## src/rtl/combination_code_sequencer.sv

```systemverilog
// combination_code_sequencer
// Replays a latched 3-code combination into a 3-step combination lock as timed
// Key1/Key2 presses with Password held stable, checks the lock's thermometer
// status after each step, and retries from step 0 when the lock falls back to
// its start state.
// Optional feature: define ABORT_EN to add an Abort input that abandons a
// sequence in progress.
module combination_code_sequencer #(
   parameter int KEY_HOLD  = 4,
   parameter int KEY_GAP   = 2,
   parameter int MAX_RETRY = 3
) (
   input  logic       Clk,
   input  logic       Reset,
   input  logic       Start,
`ifdef ABORT_EN
   input  logic       Abort,
`endif
   input  logic [3:0] Code0,
   input  logic [3:0] Code1,
   input  logic [3:0] Code2,
   input  logic [3:0] LockStatus,
   output logic       Key1,
   output logic       Key2,
   output logic [3:0] Password,
   output logic       Busy,
   output logic       Done,
   output logic       Fail,
   output logic [1:0] Step,
   output logic [1:0] Retries
);

   localparam int CNT_MAX = (KEY_HOLD > KEY_GAP) ? KEY_HOLD : KEY_GAP;
   localparam int CW      = $clog2(CNT_MAX + 1);
   localparam logic [CW-1:0] HOLD_LOAD = CW'(KEY_HOLD - 1);
   localparam logic [CW-1:0] GAP_LOAD  = CW'(KEY_GAP - 1);

   typedef enum logic [2:0] {
      S_IDLE, S_SETUP, S_PRESS, S_RELEASE, S_CHECK, S_DONE, S_FAIL
   } state_t;

   state_t          state_q, state_d;
   logic [CW-1:0]   cnt_q, cnt_d;
   logic [1:0]      step_q, step_d;
   logic [1:0]      retries_q, retries_d;
   logic [3:0]      code_q [3];
   logic [3:0]      code_d [3];
   logic [3:0]      expect_status;
   logic            active;
   logic            abort_req;

`ifdef ABORT_EN
   assign abort_req = Abort;
`else
   assign abort_req = 1'b0;
`endif

   // States in which a sequence is in progress.
   assign active = (state_q == S_SETUP) || (state_q == S_PRESS) ||
                   (state_q == S_RELEASE) || (state_q == S_CHECK);

   // State register, hold/gap counter, step/retry counters and latched codes.
   // NOTE: the code store is only three nibbles, so it is cleared on reset like
   // the rest of the state; a large memory would normally be left unreset.
   always_ff @(posedge Clk or posedge Reset) begin
      if (Reset) begin
         state_q   <= S_IDLE;
         cnt_q     <= '0;
         step_q    <= '0;
         retries_q <= '0;
         for (int i = 0; i < 3; i++) code_q[i] <= '0;
      end else begin
         // NOTE: non-blocking assignments so every flop samples pre-edge values.
         state_q   <= state_d;
         cnt_q     <= cnt_d;
         step_q    <= step_d;
         retries_q <= retries_d;
         code_q    <= code_d;
      end
   end

   // Lock status that a correct press at the current step should produce.
   always_comb begin
      case (step_q)
         2'd0:    expect_status = 4'b0011;
         2'd1:    expect_status = 4'b0111;
         default: expect_status = 4'b1111;
      endcase
   end

   // Next-state logic: sequencing, retry decision, abort and counter reload.
   always_comb begin
      // NOTE: every variable gets a default first so no path infers a latch.
      state_d   = state_q;
      step_d    = step_q;
      retries_d = retries_q;
      code_d    = code_q;
      cnt_d     = cnt_q;

      case (state_q)
         S_IDLE: begin
            if (Start) begin
               if (LockStatus == 4'b1111) begin
                  state_d = S_DONE;
               end else if (LockStatus != 4'b0001) begin
                  state_d = S_FAIL;
               end else begin
                  code_d[0] = Code0;
                  code_d[1] = Code1;
                  code_d[2] = Code2;
                  retries_d = '0;
                  step_d    = '0;
                  state_d   = S_SETUP;
               end
            end
         end
         S_SETUP:   state_d = S_PRESS;
         S_PRESS:   if (cnt_q == '0) state_d = S_RELEASE;
         S_RELEASE: if (cnt_q == '0) state_d = S_CHECK;
         S_CHECK: begin
            if (LockStatus == expect_status) begin
               if (step_q < 2'd2) begin
                  step_d  = step_q + 2'd1;
                  state_d = S_SETUP;
               end else begin
                  state_d = S_DONE;
               end
            end else if ((LockStatus == 4'b0001) && (int'(retries_q) < MAX_RETRY)) begin
               retries_d = retries_q + 2'd1;
               step_d    = '0;
               state_d   = S_SETUP;
            end else begin
               state_d = S_FAIL;
            end
         end
         default: state_d = S_IDLE;  // DONE and FAIL last one cycle
      endcase

      // Abort wins over anything CHECK decided on the same edge.
      if (abort_req && active) begin
         state_d   = S_FAIL;
         step_d    = step_q;
         retries_d = retries_q;
      end

      // Counter reloads on every state entry and otherwise runs down to zero.
      if (state_d != state_q) begin
         cnt_d = (state_d == S_PRESS) ? HOLD_LOAD : GAP_LOAD;
      end else if (cnt_q != '0) begin
         cnt_d = cnt_q - 1'b1;
      end
   end

   // Moore outputs decoded from the registered state.
   always_comb begin
      Key1     = (state_q == S_PRESS) && (step_q != 2'd1);
      Key2     = (state_q == S_PRESS) && (step_q == 2'd1);
      Busy     = active;
      Done     = (state_q == S_DONE);
      Fail     = (state_q == S_FAIL);
      Step     = step_q;
      Retries  = retries_q;
      Password = '0;
      if (active) begin
         case (step_q)
            2'd0:    Password = code_q[0];
            2'd1:    Password = code_q[1];
            default: Password = code_q[2];
         endcase
      end
   end

endmodule

```

## config.mk

```make
export PLATFORM = ihp-sg13g2
export DESIGN_NAME = combination_code_sequencer
export DESIGN_NICKNAME = d
export VERILOG_FILES = /design/src/rtl/combination_code_sequencer.sv
export SDC_FILE = /design/constraint.sdc
export NUM_CORES = 1
export LEC_CHECK = 0
export BUFFER_PORTS_ARGS = -buffer_cell sg13g2_buf_4
export CAP_MARGIN = 10
export CORE_MARGIN = 25
export CORE_UTILIZATION = 45
export CTS_BUF_LIST = sg13g2_buf_4 sg13g2_buf_8
export DETAILED_ROUTE_END_ITERATION = 6
export GPL_TIMING_DRIVEN = 0
export PLACE_DENSITY = 0.69
export SYNTH_ARGS = -nofsm -noshare
export SYNTH_HDL_FRONTEND = slang
export SYNTH_SLANG_ARGS = --single-unit
```

## constraint.sdc

```tcl
create_clock -name Clk -period 1.5 [get_ports Clk]
set_input_delay 0.15 -clock Clk [delete_from_list [all_inputs] [get_ports Clk]]
set_output_delay 0.15 -clock Clk [all_outputs]
set_load 0.02 [all_outputs]
```

==> results.json, run 1 <==
{
  "status": "finished clean",
  "cts_sinks": 22,
  "cts-root-buf": "buf_4",
  "crit_type": "reg -> reg",
  "holdBufCountCts": 0,
  "drt_iter0_markers": 47,
  "synth_xor_xnor_area_share_pct": 1.95,
  "num-fill-cells": 259,
  "drt_first_pass_iters": 4,
  "num_tap_cells": 0,
  "synth_largest_area_cell": "dfrbpq_1",
  "yosys-mux-area-fraction_pct": 11.5,
  "grt_pass1_wl_mm": 7.13,
  "synth_comb_area_leader": "simple AND/OR/NAND/NOR gates",
  "grt_max_degree": 9,
  "synth_compound_gate_area_share_pct": 11.5,
  "drive_gt1_share_pct": 24.6,
  "fmax_mhz": 763,
  "crit_required_ns": 1.57,
  "htreeDepth": 2,
  "clk_pin_slew_worst_paths_ns": 0.04,
  "drv_fanout": 0,
  "postCtsSetupBuffers": 0,
  "cts_tree": "done",
  "tightest_slew_ns": 0.267,
  "cts-buffers-inserted": 5,
  "vias_per_cell": 5.73,
  "syn_to_final_growth_pct": 27.0,
  "finalSetupTns_ns": 0,
  "maxSlewHeadroom_pct": 89.4,
  "fin_skew_ns": 0.00458,
  "initial_utilization_pct": 47.2,
  "setup_violations": 0,
  "yosysTopAreaCellShare_pct": 48.2,
  "stdcell_area_um2": 2840,
  "first_global_vias": 1153,
  "antenna_left": 0,
  "hp-class": "in -> reg",
  "pwr_density_cell_nw_per_um2": 710,
  "cp_slowest_stage_delay_ns": 0.18,
  "path_buf_inv": 3,
  "finalCritPeriodShare_pct": 87.4,
  "irDropWorstVdd_mv": 3.84,
  "clk_path_buf_depth": 2,
  "die_h_um": 120,
  "synth.yosys.seq_area_share_pct": 48.2,
  "path_max_fanout": 8,
  "synthesis.area_um2": 2240,
  "ys_ff_latch": 22,
  "antenna_found_initial": 0,
  "synthCells": 136,
  "num_vias": 1049,
  "hold_viol": 0,
  "arrival_ns": 1.38,
  "cp_top_family": "simple AND/OR/NAND/NOR gates",
  "place_hpwl_mm": 3.66,
  "drv_slew": 0,
  "cp_slowest_cell": "dfrbpq_1",
  "end_kind": "register",
  "grtUsageTotal_pct": 4.51,
  "diodes": 0,
  "gp_congestion": 0.483,
  "ys_types": 25,
  "final_cell_mix": "buf_4 (36), dfrbpq_1 (22), nor2_1 (16), a21oi_1 (16)",
  "layout.cells.most_common": "buf_4",
  "ctsResizeCount": 0,
  "synth_nets": 155,
  "wirelength_mm": 4.46,
  "path_cells": "buf_1 -> nor2_2 -> nand2_2 -> nor3_2 -> buf_8 -> buf_2 -> mux2_1",
  "avgSynthCellArea_um2": 16.4,
  "drc": 0,
  "routedWlPerCell_um": 24.4,
  "coreArea_um2": 4740,
  "period_needed_ns": 1.31,
  "maxCapViolCount": 0,
  "fin_nets": 202,
  "fp.dieArea_um2": 14500,
  "insertion_delay_ns": 0.19,
  "rsz0062_at_grt": "no",
  "pin_count": 32,
  "portBuffers": 31,
  "core.rowCount": 18,
  "leakage_uw": 0.135,
  "placed_area_um2": 2750,
  "start_kind": "register",
  "ys_top_cells_by_area": "dfrbpq_1 (48%), mux2_1 (9.7%), a21oi_1 (6.5%)",
  "yosys.area_share.simple_pct": 23.5,
  "die-width_um": 120,
  "yosysWarnings": 1,
  "gr-total-overflow": 0
}
worst paths after layout:
check	startpoint	endpoint	slack (ns)	depth (start not counted)
worst max-delay path	state_q[1]	code_q[11]	0.19	7
worst min-delay path	Code1[1]	code_q[5]	0.15	2
worst max register to register	state_q[1]	code_q[11]	0.19	7
worst min register to register	cnt_q[2]	cnt_q[2]	0.31	2
max in group asynchronous	Reset	state_q[0]	0.91	4
min in group asynchronous	Reset	state_q[2]	0.27	3
routing by layer:
layer / wire (µm) / part of all wire [%] / GRT usage [%] / vias up
Metal5: 0 / 0 / 0 / -
Metal1: - / - / - / 573
Metal2: 2530 / 57 / 12.0 / 460
Metal4: 97 / 2.2 / 0 / 0
Metal3: 1830 / 41 / 6.69 / 16
cell usage after synthesis:
master / number
nand2_2: 1
xnor2_1: 1
buf_1: 3
nor2b_1: 1
nand3_1: 2
a21o_1: 1
a21oi_1: 16
inv_1: 5
nor3_1: 7
nand3b_1: 1
mux2_2: 2
and3_1: 2
mux2_1: 12
nor2_1: 17
xor2_1: 2
o21ai_1: 11
nand2b_1: 10
or2_1: 1
nor2_2: 1
buf_8: 1
nand2_1: 12
nor4_2: 1
and2_1: 3
dfrbpq_1: 22
nor3_2: 1
sequential cells by signal, summed over array words and instances, names as in the netlist:
register,cells
state_q,3
Retries,2
cnt_q,3
code_q,12
Step,2
metrics by stage:
step	util [%]	instances	total power (µW)	hold slack (ns)	worst slack [ns]
floorplan	-	136	1520	0.279	0.475
global placement	56.7	167	1740	0.293	0.343
detailed placement	58.1	176	1770	0.302	0.0146
CTS	59.8	183	2030	0.146	0.00280
global route	60.0	183	2130	0.140	0.0774
finish	60.0	183	2020	0.152	0.189
cell families after synthesis:
family	Yosys count
buf+inv	9
compound gates	28
simple gates	60
mux	14
xor+xnor	3
flops	22
report_power, final:
part / total [µW] / switching, µW / internal [µW]
clock: 261 / 134 / 127
combinational: 608 / 295 / 313
sequential: 1150 / 93.3 / 1050
total: 2020 / 522 / 1490
cell type report:
cell class	instances	area [µm²]	area share, %
clock buffer	5	72.6	2.56
clock inverter	2	10.9	0.383
buffer	4	45.4	1.60
sequential	22	1080	38.0
multi-input combinational	105	1090	38.3
timing repair buffer	40	517	18.2
inverter	5	27.2	0.958
No activity file was read; power rests on OpenSTA's default activity.
==> run 2: changes to the inputs <==
--- a/config.mk
+++ b/config.mk
@@ -8,11 +8,10 @@
 export BUFFER_PORTS_ARGS = -buffer_cell sg13g2_buf_4
 export CAP_MARGIN = 10
 export CORE_MARGIN = 25
-export CORE_UTILIZATION = 45
+export CORE_UTILIZATION = 30
 export CTS_BUF_LIST = sg13g2_buf_4 sg13g2_buf_8
 export DETAILED_ROUTE_END_ITERATION = 6
 export GPL_TIMING_DRIVEN = 0
-export PLACE_DENSITY = 0.69
 export SYNTH_ARGS = -nofsm -noshare
 export SYNTH_HDL_FRONTEND = slang
 export SYNTH_SLANG_ARGS = --single-unit
==> run 2 against run 1 <==
  * Core utilization decreased by 20 points
  * Clock skew up 0.00057 ns
  * Count of clock-buffer cells in the layout is the same
  * Critical endpoint is now code_q[2]
  * Highest routed layer unchanged
  * Largest power group unchanged
  * Sequential power about the same
  * Cell count did not move
==> results.json, run 2 (synthesized netlist as in run 1, its figures left out) <==
{
  "regMostFlops": "code_q",
  "gr-total-overflow": 0,
  "drv_slew": 0,
  "diodes": 0,
  "fin_nets": 202,
  "grt_pass1_wl_mm": 7.19,
  "pwr_density_cell_nw_per_um2": 712,
  "syn_to_final_growth_pct": 27.0,
  "core.rowCount": 22,
  "end_kind": "register",
  "wl_metal4_um": 50,
  "maxSlewHeadroom_pct": 90.2,
  "tightest_slew_ns": 0.247,
  "fin_cells": 183,
  "setup_violations": 0,
  "initial_utilization_pct": 31.5,
  "first_global_vias": 1111,
  "gp_congestion": 0.499,
  "pin_count": 32,
  "grt_max_degree": 9,
  "hp-class": "in -> reg",
  "crit_required_ns": 1.57,
  "portBuffers": 31,
  "final_cell_mix": "buf_4 (36), dfrbpq_1 (22), nor2_1 (16), a21oi_1 (16)",
  "fin_ws_ns": 0.152,
  "metal2_length_mm": 2.34,
  "multi_input_area_um2": 1090,
  "status": "finished clean",
  "num_tap_cells": 0,
  "irDropWorstVdd_mv": 3.63,
  "leakage_uw": 0.282,
  "fin_skew_ns": 0.00514,
  "period_needed_ns": 1.35,
  "placed_area_um2": 2750,
  "whs_ns": 0.150,
  "cts-root-buf": "buf_4",
  "num-fill-cells": 455,
  "vias_per_cell": 5.80,
  "grtUsageTotal_pct": 3.59,
  "regArea_um2": 1080,
  "rsz0062_at_grt": "no",
  "drv_fanout": 0,
  "place_ws_ns": -0.00605,
  "wirelength_mm": 4.67,
  "wl_metal3_mm": 2.27,
  "routedWlPerCell_um": 25.5,
  "layout.cells.most_common": "buf_4",
  "place_inst": 176,
  "clk_pin_slew_worst_paths_ns": 0.05,
  "largestRegisters": "code_q x12, cnt_q x3, state_q x3",
  "finalCritPeriodShare_pct": 89.9,
  "antenna_found_initial": 0,
  "fmax_mhz": 742,
  "path_max_fanout": 8,
  "cts-buffers-inserted": 5,
  "coreArea_um2": 7110,
  "finalSetupTns_ns": 0,
  "num_vias": 1062,
  "stdcell_area_um2": 2840,
  "drc": 0,
  "place_hpwl_mm": 3.82,
  "cts_sinks": 22,
  "die-width_um": 136,
  "maxCapViolCount": 0,
  "insertion_delay_ns": 0.19,
  "hold_viol": 0,
  "cts_tree": "done",
  "antenna_left": 0,
  "drt_iter0_markers": 38,
  "drt_first_pass_iters": 4,
  "fp.dieArea_um2": 18600,
  "die_h_um": 136,
  "largest_reg_flops": 12,
  "htreeDepth": 2,
  "drive_gt1_share_pct": 24.6,
  "crit_type": "reg -> reg",
  "arrival_ns": 1.42,
  "start_kind": "register",
  "clk_path_buf_depth": 2
}
-- run 2: worst max-delay path, stage by stage (launching register included) --
cell	delay (ns)
dfrbpq_1	0.18
buf_1	0.14
nor2_2	0.14
nand2_2	0.11
nor3_2	0.19
buf_8	0.14
buf_2	0.15
mux2_1	0.19
-- run 2: metal layers --
metal | GRT usage, % | vias to the layer above | share of wire (%)
Metal2 | 8.59 | 477 | 50
Metal1 | - | 577 | -
Metal4 | 0 | 0 | 1.1
Metal5 | 0 | - | 0
Metal3 | 6.05 | 8 | 49
-- run 2: stage by stage --
stage | power (µW) | util, %
after floorplan | 1520 | -
after global placement | 1750 | 37.8
after detailed placement | 1760 | 38.7
after CTS | 2020 | 39.9
after global routing | 2130 | 40.0
final | 2020 | 40.0
-- run 2: path summary, 6_finish.rpt --
path	endpoint	from	slack, ns	cells past startpoint
min in group asynchronous	state_q[2]	Reset	0.29	3
setup / recovery	code_q[2]	state_q[1]	0.15	7
setup reg to reg	code_q[2]	state_q[1]	0.15	7
hold / removal	code_q[4]	Code1[0]	0.15	2
max in group asynchronous	code_q[5]	Reset	0.72	5
hold reg to reg	cnt_q[2]	cnt_q[2]	0.31	2
-- run 2: report_power, final --
part           total (µW)  internal [µW]  switching [µW]
Sequential           1140           1050            88.6
Clock                 261            127             134
Combinational         618            313             305
Total                2020           1490             527
-- run 2: cell type report --
class / count / area share, %
buffer: 4 / 1.60
clock buffer: 5 / 2.56
clock inverter: 2 / 0.383
inverter: 5 / 0.958
multi-input combinational: 105 / 38.3
sequential: 22 / 38.0
timing repair buffer: 40 / 18.2
-- run 2: timing repair --
action | 4_1_cts | 5_1_grt
hold endpoints to repair | 0 | 0
endpoints found under the setup margin | 8 | 8
resized for setup | 1 | 1
hold buffers | 0 | 0
setup buffers | 0 | 0
